## src/rtl/fb_arb_pkg.sv

```systemverilog
// Shared types and sizing helpers for the frame-buffer arbiter and its write FIFO.
package fb_arb_pkg;

  typedef enum logic [1:0] {
    GNT_IDLE  = 2'd0,
    GNT_READ  = 2'd1,
    GNT_WRITE = 2'd2
  } grant_t;

  localparam int RD_LATENCY = 3;

  function automatic int fb_depth(input int cols, input int rows);
    return cols * rows;
  endfunction

  function automatic int fb_addr_w(input int cols, input int rows);
    return $clog2(cols * rows);
  endfunction

endpackage

```

## src/rtl/sync_fifo.sv

```systemverilog
// Single-clock FIFO with show-ahead head output; push is ignored when full,
// pop is ignored when empty.
module sync_fifo #(
  parameter int WIDTH = 31,
  parameter int DEPTH = 8,
  localparam int PTR_W = $clog2(DEPTH),
  localparam int CNT_W = $clog2(DEPTH) + 1
) (
  input  logic             clk_i,
  input  logic             reset_ni,
  input  logic             push_i,
  input  logic [WIDTH-1:0] wdata_i,
  input  logic             pop_i,
  output logic [WIDTH-1:0] rdata_o,
  output logic             full_o,
  output logic             empty_o,
  output logic [CNT_W-1:0] count_o
);

  logic [WIDTH-1:0] mem_q [DEPTH];
  logic [PTR_W-1:0] wr_ptr_q, wr_ptr_d;
  logic [PTR_W-1:0] rd_ptr_q, rd_ptr_d;
  logic [CNT_W-1:0] count_q, count_d;
  logic             push_ok;
  logic             pop_ok;

  assign full_o  = (count_q == CNT_W'(DEPTH));
  assign empty_o = (count_q == '0);
  assign count_o = count_q;
  assign rdata_o = mem_q[rd_ptr_q];

  // Guards use the registered count, so a full FIFO refuses a push even on a pop cycle.
  assign push_ok = push_i & ~full_o;
  assign pop_ok  = pop_i & ~empty_o;

  always_comb begin
    wr_ptr_d = wr_ptr_q;
    rd_ptr_d = rd_ptr_q;
    count_d  = count_q;
    if (push_ok) wr_ptr_d = wr_ptr_q + 1'b1;
    if (pop_ok)  rd_ptr_d = rd_ptr_q + 1'b1;
    if (push_ok && !pop_ok)      count_d = count_q + 1'b1;
    else if (!push_ok && pop_ok) count_d = count_q - 1'b1;
  end

  always_ff @(posedge clk_i or negedge reset_ni) begin
    if (!reset_ni) begin
      wr_ptr_q <= '0;
      rd_ptr_q <= '0;
      count_q  <= '0;
    end else begin
      wr_ptr_q <= wr_ptr_d;
      rd_ptr_q <= rd_ptr_d;
      count_q  <= count_d;
    end
  end

  always_ff @(posedge clk_i) begin
    if (push_ok) mem_q[wr_ptr_q] <= wdata_i;
  end

endmodule

```

## src/rtl/frame_buffer_arbiter.sv

```systemverilog
// Single-port frame-buffer arbiter: fixed-latency scan-out reads always win,
// camera writes are queued and drained into idle RAM cycles.
module frame_buffer_arbiter
  import fb_arb_pkg::*;
#(
  parameter int DATA_W         = 12,
  parameter int ACTIVE_COLUMNS = 640,
  parameter int ACTIVE_ROWS    = 480,
  parameter int WR_FIFO_DEPTH  = 8,
  parameter int STARVE_LIMIT   = 64,
  localparam int FB_DEPTH      = fb_depth(ACTIVE_COLUMNS, ACTIVE_ROWS),
  localparam int ADDR_W        = fb_addr_w(ACTIVE_COLUMNS, ACTIVE_ROWS)
) (
  input  logic              clk_i,
  input  logic              reset_ni,
  input  logic              rd_req_i,
  input  logic [ADDR_W-1:0] rd_addr_i,
  output logic              rd_valid_o,
  output logic [DATA_W-1:0] rd_data_o,
  input  logic              wr_valid_i,
  output logic              wr_ready_o,
  input  logic [ADDR_W-1:0] wr_addr_i,
  input  logic [DATA_W-1:0] wr_data_i,
  output logic              wr_drop_o,
  output logic              wr_starve_o,
  output logic              mem_en_o,
  output logic              mem_we_o,
  output logic [ADDR_W-1:0] mem_addr_o,
  output logic [DATA_W-1:0] mem_wdata_o,
  input  logic [DATA_W-1:0] mem_rdata_i
);

  localparam int FIFO_W   = ADDR_W + DATA_W;
  localparam int CNT_W    = $clog2(WR_FIFO_DEPTH) + 1;
  localparam int STARVE_W = $clog2(STARVE_LIMIT + 1);
  localparam int PIPE_W   = RD_LATENCY - 1;

  grant_t              grant_q, grant_d;
  logic [ADDR_W-1:0]   mem_addr_q, mem_addr_d;
  logic [DATA_W-1:0]   mem_wdata_q, mem_wdata_d;
  logic [PIPE_W-1:0]   rd_pipe_q, rd_pipe_d;
  logic                rd_valid_q, rd_valid_d;
  logic [DATA_W-1:0]   rd_data_q, rd_data_d;
  logic                wr_drop_q, wr_drop_d;
  logic                wr_starve_q, wr_starve_d;
  logic [STARVE_W-1:0] starve_cnt_q, starve_cnt_d;
  logic                wr_ready_en_q;

  logic                fifo_push, fifo_pop, fifo_full, fifo_empty;
  logic [FIFO_W-1:0]   fifo_head;
  logic [CNT_W-1:0]    fifo_count;
  logic                wr_fire, wr_in_range;

  // Widened compare keeps FB_DEPTH exact even when it is a power of two.
  assign wr_in_range = ({1'b0, wr_addr_i} < (ADDR_W + 1)'(FB_DEPTH));
  assign wr_ready_o  = wr_ready_en_q & ~fifo_full;
  assign wr_fire     = wr_valid_i & wr_ready_o;
  assign fifo_push   = wr_fire & wr_in_range;

  sync_fifo #(
    .WIDTH (FIFO_W),
    .DEPTH (WR_FIFO_DEPTH)
  ) u_wr_fifo (
    .clk_i    (clk_i),
    .reset_ni (reset_ni),
    .push_i   (fifo_push),
    .wdata_i  ({wr_addr_i, wr_data_i}),
    .pop_i    (fifo_pop),
    .rdata_o  (fifo_head),
    .full_o   (fifo_full),
    .empty_o  (fifo_empty),
    .count_o  (fifo_count)
  );

  always_comb begin
    grant_d      = GNT_IDLE;
    fifo_pop     = 1'b0;
    mem_addr_d   = mem_addr_q;
    mem_wdata_d  = mem_wdata_q;
    if (rd_req_i) begin
      grant_d    = GNT_READ;
      mem_addr_d = rd_addr_i;
    end else if (!fifo_empty) begin
      grant_d     = GNT_WRITE;
      fifo_pop    = 1'b1;
      mem_addr_d  = fifo_head[FIFO_W-1:DATA_W];
      mem_wdata_d = fifo_head[DATA_W-1:0];
    end

    rd_pipe_d  = {rd_pipe_q[PIPE_W-2:0], rd_req_i};
    rd_valid_d = rd_pipe_q[PIPE_W-1];
    rd_data_d  = rd_pipe_q[PIPE_W-1] ? mem_rdata_i : rd_data_q;

    wr_drop_d = wr_fire & ~wr_in_range;

    // Counts cycles the head is blocked; saturates so the sticky flag never re-arms.
    starve_cnt_d = starve_cnt_q;
    if (fifo_count == '0 || fifo_pop) starve_cnt_d = '0;
    else if (starve_cnt_q < STARVE_W'(STARVE_LIMIT)) starve_cnt_d = starve_cnt_q + 1'b1;
    wr_starve_d = wr_starve_q | (starve_cnt_d == STARVE_W'(STARVE_LIMIT));
  end

  always_ff @(posedge clk_i or negedge reset_ni) begin
    if (!reset_ni) begin
      grant_q       <= GNT_IDLE;
      mem_addr_q    <= '0;
      mem_wdata_q   <= '0;
      rd_pipe_q     <= '0;
      rd_valid_q    <= 1'b0;
      rd_data_q     <= '0;
      wr_drop_q     <= 1'b0;
      wr_starve_q   <= 1'b0;
      starve_cnt_q  <= '0;
      wr_ready_en_q <= 1'b0;
    end else begin
      grant_q       <= grant_d;
      mem_addr_q    <= mem_addr_d;
      mem_wdata_q   <= mem_wdata_d;
      rd_pipe_q     <= rd_pipe_d;
      rd_valid_q    <= rd_valid_d;
      rd_data_q     <= rd_data_d;
      wr_drop_q     <= wr_drop_d;
      wr_starve_q   <= wr_starve_d;
      starve_cnt_q  <= starve_cnt_d;
      wr_ready_en_q <= 1'b1;
    end
  end

  // RAM strobes decode straight from the registered grant.
  assign mem_en_o    = (grant_q != GNT_IDLE);
  assign mem_we_o    = (grant_q == GNT_WRITE);
  assign mem_addr_o  = mem_addr_q;
  assign mem_wdata_o = mem_wdata_q;
  assign rd_valid_o  = rd_valid_q;
  assign rd_data_o   = rd_data_q;
  assign wr_drop_o   = wr_drop_q;
  assign wr_starve_o = wr_starve_q;

endmodule

```

## config.mk

```make
export PLATFORM = ihp-sg13g2
export DESIGN_NAME = frame_buffer_arbiter
export DESIGN_NICKNAME = d
export VERILOG_FILES = /design/src/rtl/fb_arb_pkg.sv /design/src/rtl/sync_fifo.sv /design/src/rtl/frame_buffer_arbiter.sv
export SDC_FILE = /design/constraint.sdc
export NUM_CORES = 1
export LEC_CHECK = 0
export ABC_AREA = 1
export ABC_CLOCK_PERIOD_IN_PS = 1900
export BUFFER_PORTS_ARGS = -buffer_cell sg13g2_buf_4
export CAP_MARGIN = 25
export CORE_MARGIN = 25
export CORE_UTILIZATION = 45
export DETAILED_ROUTE_END_ITERATION = 6
export PLACE_DENSITY = 0.67
export SLEW_MARGIN = 5
export SYNTH_ARGS = -nofsm -noshare
export SYNTH_HDL_FRONTEND = slang
export SYNTH_HIERARCHICAL = 1
export SYNTH_SLANG_ARGS = --single-unit
```

## constraint.sdc

```tcl
create_clock -name clk_i -period 1.9 [get_ports clk_i]
set_input_delay 0.19 -clock clk_i [delete_from_list [all_inputs] [get_ports clk_i]]
set_output_delay 0.19 -clock clk_i [all_outputs]
set_load 0.02 [all_outputs]
```

== Word level (Yosys, flattened, before mapping) ==
Memories as Yosys holds them, arrays and structs flattened.
Index checks and enable logic that the tools add are counted.
Widths: inputs -> output; s select.
Cells by class
  add/sub/neg operators: 5
  magnitude comparators: 2
  eq/ne operators: 4
  multiplexer cells: 12
  bitwise logic cells: 11
  reduce and logical (&&, ||, !) cells: 9
Operators with widths (count)
  $mux 19: 2
  $lt 19x19->1 const B: 1
  $mux 7: 2
  $mux 4: 2
  $add 7x1->7 const B: 1
  $eq 7x7->1 const B: 1
  $lt 7x7->1 const B: 1
  $add 3x1->3 const B: 2
  $and 1x1->1: 6
  $add 4x1->4 const B: 1
  $eq 4x4->1 const B: 1
  $logic_not 4->1: 1
  $mux 1: 4
  $mux 2: 2
  $not 1->1: 4
  $reduce_bool 2->1: 2
  $sub 4x1->4 const B: 1
  $eq 2x2->1 const B: 1
  $logic_and 1x1->1: 2
  $logic_not 1->1: 2
  $ne 2x2->1 const B: 1
  $reduce_and 2->1: 1
  $logic_or 1x1->1: 1
  $or 1x1->1: 1
Word-level totals
  flip-flop bits (word level): 68
  memory bits (writable): 248
  bits of input ports: 66
  output and inout port bits: 49
  logic and storage cells: 57
  memories kept: 1
Memories
  u_wr_fifo.mem_q: depth 8, bits a word 31, read ports 1, clocked after memory_dff 0, wr ports 1, line sync_fifo.sv:20  | logic [WIDTH-1:0] mem_q [DEPTH];

== Longest topological paths before layout ==
Gate-level depths: netlist of the first run.
  depth in word-level cells: 10
  depth in mapped cells: 16
  gate-level depth less buffers: 15

== By module ==
Netlist of the first run, hierarchy kept.
Modules (own cells, without submodules)
  sync_fifo: instances 1, cells an instance 1221, area each 21641.0 um2, seq. area each 12639.1 um2
  frame_buffer_arbiter: instances 1, cells an instance 221, area each 4347.3 um2, seq. area each 2792.4 um2

== Least setup slack after synthesis of the first run ==
OpenSTA, ideal clock, no wires.
  path type: flip-flop to flip-flop
  start: reg u_wr_fifo.count_q[0], in the netlist u_wr_fifo/count_o[0]
  end: reg u_wr_fifo.count_q[2], in the netlist u_wr_fifo/count_o[2]
  library setup time: 0.118 ns
  data arrival time: 1.356 ns
  required time: 1.782 ns
  setup slack: 0.426 ns
  cell stages (with the launch flop): 15
  buffers on the path: 1
  clock period less this slack: 1.474 ns
  path through: dfrbpq_1 -> nor2_2 -> nand2_1 -> inv_1 -> nor2b_1 -> nand2_1 -> a21oi_1 -> inv_1 -> a21oi_2 -> buf_8 -> nand3_1 -> a21oi_2 -> xnor2_1 -> nand2_2 -> nand2_2
Between the ends
  cells in the longest elaborated chain, start to end: 9
  elaborated cells on any way between the ends: 20
  classes of those cells: 2 x add/sub; 1 x eq/ne; 4 x mux; 7 x bitwise; 6 x reduce/logical
Ends and longest elaborated chain
  start, declared: line sync_fifo.sv:23  | logic [CNT_W-1:0] count_q, count_d;
  start signal, assigned: line sync_fifo.sv:54  | count_q <= count_d;
  $eq 4x4->1 (*): line sync_fifo.sv:27  | assign full_o = (count_q == CNT_W'(DEPTH));
  named net fifo_full: line frame_buffer_arbiter.sv:49  | logic fifo_push, fifo_pop, fifo_full, fifo_empty;
  $not 1->1 (*): line frame_buffer_arbiter.sv:56  | assign wr_ready_o = wr_ready_en_q & ~fifo_full;
  $and 1x1->1 (*): line frame_buffer_arbiter.sv:56
  named net wr_ready_o: line frame_buffer_arbiter.sv:21  | output logic wr_ready_o,
  $and 1x1->1 (*): line frame_buffer_arbiter.sv:57  | assign wr_fire = wr_valid_i & wr_ready_o;
  $and 1x1->1 (*): line frame_buffer_arbiter.sv:58  | assign fifo_push = wr_fire & wr_in_range;
  named net fifo_push: line frame_buffer_arbiter.sv:49
  $and 1x1->1 (*): line sync_fifo.sv:33  | assign push_ok = push_i & ~full_o;
  $logic_not 1->1: line sync_fifo.sv:43  | else if (!push_ok && pop_ok) count_d = count_q - 1'b1;
  $logic_and 1x1->1: line sync_fifo.sv:43
  $reduce_bool 2->1 (no line)
The timed path passes the listed nets; every way through them passes the cells marked *. The select of a mux whose other input is x is not followed.
A chain may end at the register's enable or synchronous reset.

== Worst setup path after layout of the first run ==
  start: reg u_wr_fifo.count_q[0], in the netlist u_wr_fifo/count_o[0]
  end: mem u_wr_fifo.mem_q[1][16]
Between the ends
  cells in the longest elaborated chain, start to end: 8
Ends and longest elaborated chain
  $eq 4x4->1: line sync_fifo.sv:27
  named net fifo_full: line frame_buffer_arbiter.sv:49
  $not 1->1: line frame_buffer_arbiter.sv:56
  $and 1x1->1: line frame_buffer_arbiter.sv:56
  $and 1x1->1: line frame_buffer_arbiter.sv:57
  $and 1x1->1: line frame_buffer_arbiter.sv:58
  named net fifo_push: line frame_buffer_arbiter.sv:49
  $and 1x1->1: line sync_fifo.sv:33
  $mux 1: line sync_fifo.sv:59  | if (push_ok) mem_q[wr_ptr_q] <= wdata_i;
  $mux 1 (not written as such): line sync_fifo.sv:59
  end, declared: line sync_fifo.sv:20
The timed path passes the listed nets, and every way through them passes these cells.

==> metrics.md, run 1 <==
| Metric | Value |
|---|---|
| CP cell instances | nor2_2, nand2_1, inv_1, nor2b_1, nand2_1, a21oi_1, inv_1, a21oi_2, buf_2, nand3_1, buf_1, buf_4, buf_1, o21ai_1 |
| Beginning of the worst register-to-register path | u_wr_fifo/count_o[0] |
| Count of placed standard cells including taps | ~1900 |
| RSZ-0062 raised after global routing | true |
| Crit path max-delay family | buffers and inverters |
| Commonest cells post-synth | sg13g2_nand2_1, sg13g2_dfrbpq_1, sg13g2_o21ai_1 |
| Max-fanout violation count | 0 |
| Post-Syn Area | 26000 um2 |
| Required time at the endpoint of the critical path | roughly 2 ns |
| Wire length of the first global-routing pass | 77200 um |
| Synth Area per Inst | 18.0 um2 |
| Data arrival time of the critical path | about 1.9 ns |
| Detailed-router iteration count before antenna repair | 4 |
| Max incr delay on CP | 0.24 ns |
| Buf/Inv on CP | 6 |
| Inserted Diodes | 0 |
| Number of cell rows | 63 |
| Sequential area share after synthesis | 59.4% |
| Largest clock skew in the final design | 0.00706 ns |
| Synthesis warning total | 4 |
| Final routed DRC violation total | 0 |
| Unique cell type count in the Yosys netlist | 34 |
| Starting utilization of the core area | a little under half |
| Final setup violation count | 0 |
| DR iter-0 viols | 486 |
| Fill cells | roughly 3100 |
| Number of slew-limit violations in the final report | 0 |
| Area delta synth->final | 22.0% |
| Vias in the first global route | 11600 |
| Wire length per cell after detailed routing | 25.6 um |
| Fraction of post-synthesis cell area in the top cell type by area | 59.4% |
| Count leader, synth | sg13g2_nand2_1 |
| DP Wirelength | 37600 um |
| Grt total ovfl | 0 |
| Clk Latency, worst-skew pair | around 0.31 ns |
| Worst r2r dst | u_wr_fifo/mem_q[1][16] |
| Initial antenna violation count | 0 |
| Floorplan die area | 84300 um2 |
| Number of vias in the routed layout | 11100 |
| Crit Path Max Fanout | 8 |
| Number of max-capacitance violations reported | 0 |
| TritonCTS sink count | between 300 and 400 |
| Hold-critical path endpoint | wr_drop_o |
| Combined flip-flop and latch cell area | 15400 um2 |
| Flops & latches, synth | 315 |
| Transition time of the tightest slew-check pin | 0.257 ns |
| H-tree depth reported by CTS | 3 |
| CTS tree | done |
| Die extent in y | between 200 and 300 um |
| Min-Delay Path Class | input pin to flop |
| Pin count of the biggest net entering global routing | 9 |
| Horizontal die dimension | approximately 290 um |
| Cell count of the worst hold path | 3 |
| Cts bufs inserted | 49 |
| Critical path endpoint category | flop |
| Achievable frequency | 579 MHz |
| IO Count | between 100 and 150 |
| Summed negative setup slack over all endpoints | 0 ns |
| Result of the run | finished clean |
| Shortest clock period the worst path allows after layout | 1.73 ns |
| Power Dens Cells | just under 800 nW/um2 |
| Count of endpoints failing hold in the final timing report | 0 |
| Global-route usage over all layers | 7.59% |
| Slack of the worst reg-to-reg path | about 0.17 ns |
| Count of placed standard cells in the final layout, fillers left out | between 1500 and 2000 |
| Instance count of the mapped netlist | 1442 |
| Detailed-route vias per instance | 5.75 |
| Critical Path Start Type | flop |
| Area used by multi-input combinational logic | approximately 8800 um2 |
| Number of port buffers | 114 |
| Share of post-route cells with drive strength above 1 | 11.9% |
| Clock root buffer | sg13g2_buf_8 |
| Tcrit/Tclk final | 90.9% |
| Library cell occupying the most area in the post-synthesis netlist | sg13g2_dfrbpq_1 |
| Routability congestion estimate | 0.539 |
| Deepest clock path buffer count | 3 |
| Hold Startpoint | wr_addr_i[18] |
| Final routed wirelength across all metal layers | between 40000 and 50000 um |
| Antenna Nets Post-Route | 0 |
| P_leak | 1780 nW |
| Worst Setup Path Type | flop to flop |
| Number of nets in the final layout | 2001 |
| Maximum vdd ir drop | 25.4 mV |
| Standard cell with the maximum stage delay on the critical path | sg13g2_dfrbpq_1 |
| Max-Slew Margin vs Limit | 89.8% |
| Number of cells on the worst reg-to-reg path | 14 |
| Core region area | 57000 um2 |
| Clock transition at the registers of the reported paths | 0.03 ns |
| Top flip-flop cell by instance count after synthesis | sg13g2_dfrbpq_1 |
| Tap cell count | 0 |
| Largest cells by area after synthesis | sg13g2_dfrbpq_1, sg13g2_o21ai_1, sg13g2_nand2_1 |
[layout make-up]
type                            instances  share of cell area [%]
Sequential cell                       315                    48.7
Multi-Input combinational cell        941                    27.7
Timing Repair Buffer                  300                    9.99
Clock buffer                           50                    6.53
Tie cell                              249                    5.70
Inverter                               79                    1.39
[metal layers]
metal   wire length, um  part of all wire [%]  track usage (%)  vias to the layer above
Metal3            23800                    48             13.4                      198
Metal2            24400                    49             17.3                     5019
Metal1                -                     -                -                     5891
Metal4             1150                   2.3                0                        5
Metal5               41                 0.083                0                        -
[worst max path at each step]
stage                               startpoint                endpoint  slack [ns]  cells after the start
final                     u_wr_fifo/count_o[0]  u_wr_fifo/mem_q[1][16]        0.17                     14
after global routing      u_wr_fifo/count_o[0]   u_wr_fifo/mem_q[1][9]       -0.02                     14
after CTS                 u_wr_fifo/count_o[0]  u_wr_fifo/mem_q[1][16]         0.1                     13
after detailed placement         wr_addr_i[12]  u_wr_fifo/mem_q[1][16]        0.06                     13
after global placement           wr_addr_i[12]  u_wr_fifo/mem_q[5][16]        0.07                     12
after floorplan           u_wr_fifo/count_o[0]    u_wr_fifo/count_o[2]        0.43                     14
[through the flow]
stage,instance area [um2],hold slack [ns],utilization (%),total power (W),setup WS (ns)
finish,31700,0.0435,55.6,0.0244,0.173
global route,31700,0.0251,55.6,0.0256,-0.0205
CTS,31700,0.0108,55.5,0.0245,0.0997
detailed placement,29600,0.212,51.9,0.0191,0.0562
global placement,29600,0.213,51.9,0.0190,0.0745
floorplan,27800,0.201,-,0.0171,0.426
[where the power goes]
part / internal [W] / switching (W) / total [W]
logic: 0.00237 / 0.00318 / 0.00555
clock network: 0.00347 / 0.00188 / 0.00535
registers: 0.0126 / 0.000909 / 0.0135
[repair_timing]
item / in CTS / in global routing
endpoints found under the hold margin: 0 / 0
gates resized for setup: 0 / 7
endpoints found under the setup margin: 0 / 61
hold buffers: 0 / 0
setup buffers: 0 / 5
[worst min-delay path: cells and delay by family]
family	cells	cell delay, ns
AND/OR/NAND/NOR	2	0.07
buffers and inverters	1	0.06
[logic make-up (layout without fill, tap and decap cells)]
group / count (synthesis) / count (layout) / synth area share [%]
simple gates: 477 / 477 / 14.4
compound gates: 408 / 408 / 15.6
xor+xnor: 10 / 10 / 0.559
mux: 46 / 46 / 3.21
other cells: 2 / 249 / 0.0559
flops: 315 / 315 / 59.4
buf+inv: 184 / 429 / 6.74
[flip-flops by register name, summed over array words and instances (netlist names), 2 cells and up]
name and flops:
mem_wdata_o 12, u_wr_fifo/rd_ptr_q 3, u_wr_fifo/wr_ptr_q 3, starve_cnt_q 7, rd_data_o 12, u_wr_fifo/mem_q 248, rd_pipe_q 2, u_wr_fifo/count_o 4
mem_addr_o 19
[placed cells by master, fill, tap and decap left out, drive strengths merged]
master  count
a21o        8
a21oi      46
a221oi     47
a22oi      32
and3        1
buf       350
dfrbpq    315
inv        79
mux2       46
nand2     346
nand2b     41
nand3      48
nand3b      2
nand4       2
nor2       21
nor2b      10
nor3        3
nor4        2
o21ai     275
or2         1
tiehi     249
xnor2       7
xor2        3
(Power assumes the default switching activity.)
==> run 2, diff against run 1 <==
--- a/config.mk
+++ b/config.mk
@@ -10,9 +10,10 @@
 export BUFFER_PORTS_ARGS = -buffer_cell sg13g2_buf_4
 export CAP_MARGIN = 25
 export CORE_MARGIN = 25
-export CORE_UTILIZATION = 45
+export CORE_UTILIZATION = 55
+export CTS_CLUSTER_SIZE = 6
 export DETAILED_ROUTE_END_ITERATION = 6
-export PLACE_DENSITY = 0.67
+export PLACE_DENSITY = 0.79
 export SLEW_MARGIN = 5
 export SYNTH_ARGS = -nofsm -noshare
 export SYNTH_HDL_FRONTEND = slang
==> run 2 against run 1 <==
  * Die area down 15%
  * Register-to-register slack worse by 0.04 ns
  * Sequential cell count unchanged
  * Critical endpoint is now u_wr_fifo/mem_q[7][20]
  * Largest cell class unchanged
==> metrics.md, run 2 (same netlist as run 1, synthesis figures left out) <==
| Metric | Value |
|---|---|
| Result of the run | finished clean |
| Maximum vdd ir drop | 20.5 mV |
| Switching share of total power | approximately 24% |
| Leading cell type in the layout, fill and taps excluded | sg13g2_nand2_1 |
| Max-fanout violation count | 0 |
| Standard cell with the maximum stage delay on the critical path | sg13g2_dfrbpq_1 |
| Die extent in y | 267 um |
| Crit Path Max Fanout | 8 |
| Shortest clock period the worst path allows after layout | 1.77 ns |
| Area used by multi-input combinational logic | about 8800 um2 |
| Horizontal die dimension | about 270 um |
| Detailed-router iteration count before antenna repair | 5 |
| Min-Delay Path Class | input pin to flop |
| Data arrival time of the critical path | 1.96 ns |
| Initial antenna violation count | 0 |
| Clock network power share | 25.9% |
| RSZ-0062 raised after global routing | false |
| Pin count of the biggest net entering global routing | 9 |
| Starting utilization of the core area | 55.7% |
| Final setup violation count | 0 |
| Post-CTS setup buffer count | 0 |
| CP cell instances | nor2_2, nand2_1, inv_1, nor2b_1, nand2_1, a21oi_1, inv_1, a21oi_2, buf_2, nand3_1, buf_1, buf_1, o21ai_1 |
| Vias in the first global route | 11700 |
| Antenna Nets Post-Route | 0 |
| Transition time of the tightest slew-check pin | 0.291 ns |
| Required time at the endpoint of the critical path | ~2.1 ns |
| Critical Path Start Type | flop |
| Tap cell count | 0 |
| Number of nets in the final layout | 2000 |
| Count of endpoints failing hold in the final timing report | 0 |
| Grt total ovfl | 0 |
| Most used cells in the layout excluding fill and tap cells | sg13g2_nand2_1, sg13g2_dfrbpq_1, sg13g2_o21ai_1 |
| Clk Latency, worst-skew pair | 0.34 ns |
| Tcrit/Tclk final | 93.1% |
| Post-route cell area | 32300 um2 |
| Inserted Diodes | 0 |
| Number of max-capacitance violations reported | 0 |
| Global-route usage over all layers | around 9% |
| Placed cell area | 29500 um2 |
| Fill cells | between 2000 and 2500 |
| IO Count | 115 |
| TritonCTS sink count | 315 |
| Final routed wirelength across all metal layers | just over 50000 um |
| DP Wirelength | 38300 um |
| Worst hold slack | 0.0472 ns |
| P_leak | roughly 1100 nW |
| DR iter-0 viols | 754 |
| Critical path endpoint category | flop |
| Proportion of power drawn by flip-flops and latches | between 50% and 60% |
| P_int | between 0.015 and 0.02 W |
| Routability congestion estimate | 0.529 |
| Detailed-route vias per instance | 5.91 |
| Largest clock skew in the final design | 0.0162 ns |
| Core region area | roughly 47000 um2 |
| Clock transition at the registers of the reported paths | 0.02 ns |
| Combined flip-flop and latch cell area | 15400 um2 |
| Number of cell rows | 57 |
| Max-Slew Margin vs Limit | 88.4% |
| Final routed DRC violation total | 0 |
| Flip-flop count of the largest register, all copies and words added | 248 |
| Worst Setup Path Type | flop to flop |
| Area delta synth->final | 24.1% |
| Register containing the most flip-flops in the final layout | u_wr_fifo/mem_q |
| CTS tree | done |
| H-tree depth reported by CTS | 3 |
| Summed negative setup slack over all endpoints | 0 ns |
| Achievable frequency | between 500 and 600 MHz |
| Number of slew-limit violations in the final report | 0 |
| Cts bufs inserted | 62 |
| Share of post-route cells with drive strength above 1 | 11.9% |
| Number of port buffers | roughly 110 |
| Wire length of the first global-routing pass | 80000 um |
| Wire length per cell after detailed routing | around 26 um |
| Combinational fraction of design power | 21.4% |
| Max incr delay on CP | 0.25 ns |
| Deepest clock path buffer count | 3 |
| Clock root buffer | sg13g2_buf_8 |
| Number of vias in the routed layout | 11400 |
| Power Dens Cells | 802 nW/um2 |
| Floorplan die area | about 71000 um2 |
| Net Sw Power | about 0.0063 W |
-- run 2: changes by cell type in the layout (fill, tap and decap cells not counted) --
cell,previous run,this run
sg13g2_buf_16,41,56
sg13g2_buf_2,31,16
sg13g2_buf_8,11,10
sg13g2_buf_1,143,145
sg13g2_buf_4,124,125
-- run 2: area by class of cell --
cell class                      count  share of cell area (%)
Sequential cell                   315                    47.8
Timing Repair Buffer              286                    9.34
Multi-Input combinational cell    941                    27.3
Clock buffer                       66                    8.61
Tie cell                          249                    5.60
Inverter                           79                    1.37
-- run 2: final timing paths --
| path | start | slack, ns | endpoint | depth (start not counted) |
|---|---|---|---|---|
| hold / removal | wr_addr_i[18] | 0.05 | wr_drop_o | 3 |
| min in group asynchronous | reset_ni | 0.26 | mem_addr_o[8] | 2 |
| setup / recovery | u_wr_fifo/count_o[0] | 0.13 | u_wr_fifo/mem_q[7][20] | 13 |
| setup reg to reg | u_wr_fifo/count_o[0] | 0.13 | u_wr_fifo/mem_q[7][20] | 13 |
| hold reg to reg | rd_pipe_q[0] | 0.22 | rd_pipe_q[1] | 0 |
| max in group asynchronous | reset_ni | 1.24 | mem_addr_o[12] | 4 |
-- run 2: power groups by stage --
| stage | sequential [W] | combinational [W] | clock (W) |
|---|---|---|---|
| after floorplan | 0.0135 | 0.00360 | 0 |
| after CTS | 0.0136 | 0.00553 | 0.00673 |
| after global placement | 0.0136 | 0.00526 | 0 |
| after global routing | 0.0138 | 0.00617 | 0.00700 |
| after detailed placement | 0.0136 | 0.00547 | 0 |
| final | 0.0136 | 0.00554 | 0.00671 |
-- run 2: per-layer routing --
metal | wire length [um] | track usage, % | up-vias | share of wire [%]
Metal5 | 99 | 0 | - | 0.19
Metal4 | 1810 | 0.143 | 11 | 3.5
Metal3 | 23200 | 15.1 | 318 | 45
Metal2 | 26100 | 22.5 | 5211 | 51
Metal1 | - | - | 5893 | -
-- run 2: repair_timing --
item                                    4_1_cts  5_1_grt
resized for setup                             0        4
endpoints found under the setup margin        0       13
hold buffers                                  0        0
-- run 2: worst max-delay path: cells and delay by family, from the launching register on --
family	cells	cell delay, ns
AO/OA/AOI/OAI	3	0.31
buffers and inverters	5	0.65
flip-flops	1	0.25
AND/OR/NAND/NOR	5	0.45
-- run 2: through the flow --
stage / setup slack, ns / total power [W] / cells / utilization [%]
after floorplan: 0.426 / 0.0171 / 1689 / -
after global placement: 0.173 / 0.0188 / 1870 / 63.2
after detailed placement: 0.130 / 0.0191 / 1870 / 63.2
after CTS: 0.134 / 0.0259 / 1936 / 69.1
after global routing: 0.00162 / 0.0270 / 1936 / 69.2
final: 0.131 / 0.0259 / 1936 / 69.2
==> run 3, diff against run 2 <==
--- a/config.mk
+++ b/config.mk
@@ -9,11 +9,13 @@
 export ABC_CLOCK_PERIOD_IN_PS = 1900
 export BUFFER_PORTS_ARGS = -buffer_cell sg13g2_buf_4
 export CAP_MARGIN = 25
+export CELL_PAD_IN_SITES_DETAIL_PLACEMENT = 0
+export CELL_PAD_IN_SITES_GLOBAL_PLACEMENT = 1
 export CORE_MARGIN = 25
-export CORE_UTILIZATION = 55
+export CORE_UTILIZATION = 40
 export CTS_CLUSTER_SIZE = 6
 export DETAILED_ROUTE_END_ITERATION = 6
-export PLACE_DENSITY = 0.79
+export PLACE_DENSITY = 0.71
 export SLEW_MARGIN = 5
 export SYNTH_ARGS = -nofsm -noshare
 export SYNTH_HDL_FRONTEND = slang
==> run 3 against run 2 <==
  * Die area increased by 30%
  * Worst setup slack better by 0.099 ns
  * Sequential power barely moved
  * Critical path depth grew 1
  * Power down 0.28%
  * Final area increased by 0.46%
  * Core utilization is 19 points lower
  * Wire length is 3.1% higher
  * Clock power grew 1%
==> metrics.md, run 3 (same netlist as run 1, synthesis figures left out) <==
| Metric | Value |
|---|---|
| Detailed-router iteration count before antenna repair | 4 |
| Floorplan die area | 93000 um2 |
| DP Wirelength | 39400 um |
| Power Dens Cells | 796 nW/um2 |
| Clk Latency, worst-skew pair | 0.33 ns |
| Crit path max-delay family | simple AND/OR/NAND/NOR gates |
| Worst Setup Path Type | flop to flop |
| Number of max-capacitance violations reported | 0 |
| Flip-flop count of the largest register, all copies and words added | 248 |
| Routability congestion estimate | roughly 0.52 |
| Cell repeated most along the worst path | sg13g2_inv_1 |
| Clock root buffer | sg13g2_buf_8 |
| Max-Slew Margin vs Limit | 81.8% |
| Final setup violation count | 0 |
| Horizontal die dimension | ~300 um |
| Min-Delay Path Class | input pin to flop |
| Tap cell count | 0 |
| Achievable frequency | 599 MHz |
| Number of slew-limit violations in the final report | 0 |
| IO Count | 115 |
| Global-route usage over all layers | 7.33% |
| Antenna Nets Post-Route | 0 |
| Most used cells in the layout excluding fill and tap cells | sg13g2_nand2_1, sg13g2_dfrbpq_1, sg13g2_o21ai_1 |
| Post-CTS setup buffer count | 0 |
| Number of port buffers | between 100 and 150 |
| Crit Path Max Fanout | 6 |
| Critical Path Start Type | flop |
| Critical path endpoint category | flop |
| Die extent in y | 305 um |
| Core region area | 64400 um2 |
| Cts bufs inserted | 62 |
| Count of endpoints failing hold in the final timing report | 0 |
| Summed negative setup slack over all endpoints | 0 ns |
| TritonCTS sink count | 315 |
| Result of the run | finished clean |
| Final routed DRC violation total | 0 |
| Largest clock skew in the final design | 0.00830 ns |
| Pin count of the biggest net entering global routing | 9 |
| Initial antenna violation count | 0 |
| Transition time of the tightest slew-check pin | 0.455 ns |
| Share of post-route cells with drive strength above 1 | between 10% and 20% |
| Setup ws final | 0.230 ns |
| Wire length of the first global-routing pass | 80900 um |
| Leading cell type in the layout, fill and taps excluded | sg13g2_nand2_1 |
| CP cell instances | nor2_2, nand2_1, inv_1, nor2b_1, nand2_2, a21oi_1, inv_1, a21oi_2, inv_1, nor3_2, nand2b_1, buf_1, buf_1, o21ai_1 |
| Starting utilization of the core area | 40.3% |
| Detailed-route vias per instance | 5.65 |
| Number of cell rows | 67 |
| Required time at the endpoint of the critical path | 2.10 ns |
| Clock transition at the registers of the reported paths | roughly 0.020 ns |
| Number of vias in the routed layout | 11000 |
| DR iter-0 viols | 415 |
| Wire length per cell after detailed routing | between 20 and 30 um |
| Deepest clock path buffer count | 3 |
| Maximum vdd ir drop | 40.9 mV |
| Inserted Diodes | 0 |
| Final routed wirelength across all metal layers | 52700 um |
| Max-fanout violation count | 0 |
| Shortest clock period the worst path allows after layout | roughly 1.7 ns |
| Tcrit/Tclk final | 87.9% |
| H-tree depth reported by CTS | 3 |
| Final design utilization | 50.3% |
| RSZ-0062 raised after global routing | false |
| Area delta synth->final | 24.7% |
| Data arrival time of the critical path | about 1.9 ns |
| Number of nets in the final layout | 2014 |
| Grt total ovfl | 0 |
| Max incr delay on CP | 0.22 ns |
| CTS tree | done |
| Buf/Inv on CP | 5 |
| Standard cell with the maximum stage delay on the critical path | sg13g2_dfrbpq_2 |
| Vias in the first global route | around 12000 |
| P_leak | roughly 2200 nW |
| Register containing the most flip-flops in the final layout | u_wr_fifo/mem_q |
| Pre-CTS worst setup slack | 0.101 ns |
run 3: layout make-up:
cell class | count | area, um2
repair buffers | 300 | 3150
tie cells | 249 | 1810
clock buffers | 66 | 2780
flip-flops and latches | 315 | 15400
multi-input cells | 941 | 8790
inverters | 79 | 441
fillers | 3666 | 32000
run 3: per-stage QoR:
stage / cells / hold WS (ns) / total power [W] / area (um2)
floorplan: 1689 / 0.201 / 0.0171 / 27800
global placement: 1880 / 0.205 / 0.0190 / 29500
detailed placement: 1880 / 0.215 / 0.0191 / 29500
CTS: 1948 / 0.0125 / 0.0259 / 32400
global route: 1950 / 0.000551 / 0.0271 / 32400
finish: 1950 / 0.0331 / 0.0258 / 32400
run 3: path summary, 6_finish.rpt:
path,depth (start not counted),startpoint,to,slack (ns)
min in group asynchronous,1,reset_ni,rd_data_o[10],0.06
worst min register to register,0,rd_pipe_q[0],rd_pipe_q[1],0.22
max in group asynchronous,4,reset_ni,starve_cnt_q[1],1.28
worst min-delay path,3,wr_valid_i,wr_drop_o,0.03
worst max register to register,14,u_wr_fifo/count_o[0],u_wr_fifo/mem_q[2][11],0.23
worst max-delay path,14,u_wr_fifo/count_o[0],u_wr_fifo/mem_q[2][11],0.23
run 3: worst min-delay path, stage by stage:
cell and delay (ns):
sg13g2_buf_4 0.06, sg13g2_nand2_2 0.04, sg13g2_nor2_1 0.04
run 3: what timing repair did:
action | in CTS | in global routing
hold buffers | 2 | 2
hold endpoints to repair | 2 | 2
gates resized for setup | 0 | 7
setup endpoints to repair | 0 | 161
run 3: report_power, final:
| part | switching (W) | internal [W] | total (W) |
|---|---|---|---|
| Sequential | 0.000961 | 0.0126 | 0.0136 |
| Clock | 0.00216 | 0.00463 | 0.00679 |
| Combinational | 0.00311 | 0.00232 | 0.00543 |
| Total | 0.00623 | 0.0196 | 0.0258 |
run 3: routing by layer:
layer / part of all wire, % / wire length [um] / vias to the layer above / GRT usage [%]
Metal2: 52 / 27400 / 4951 / 17.2
Metal4: 2.1 / 1090 / 2 / 0.270
Metal5: 0.0057 / 3 / - / 0
Metal1: - / - / 5929 / -
Metal3: 46 / 24200 / 130 / 12.4
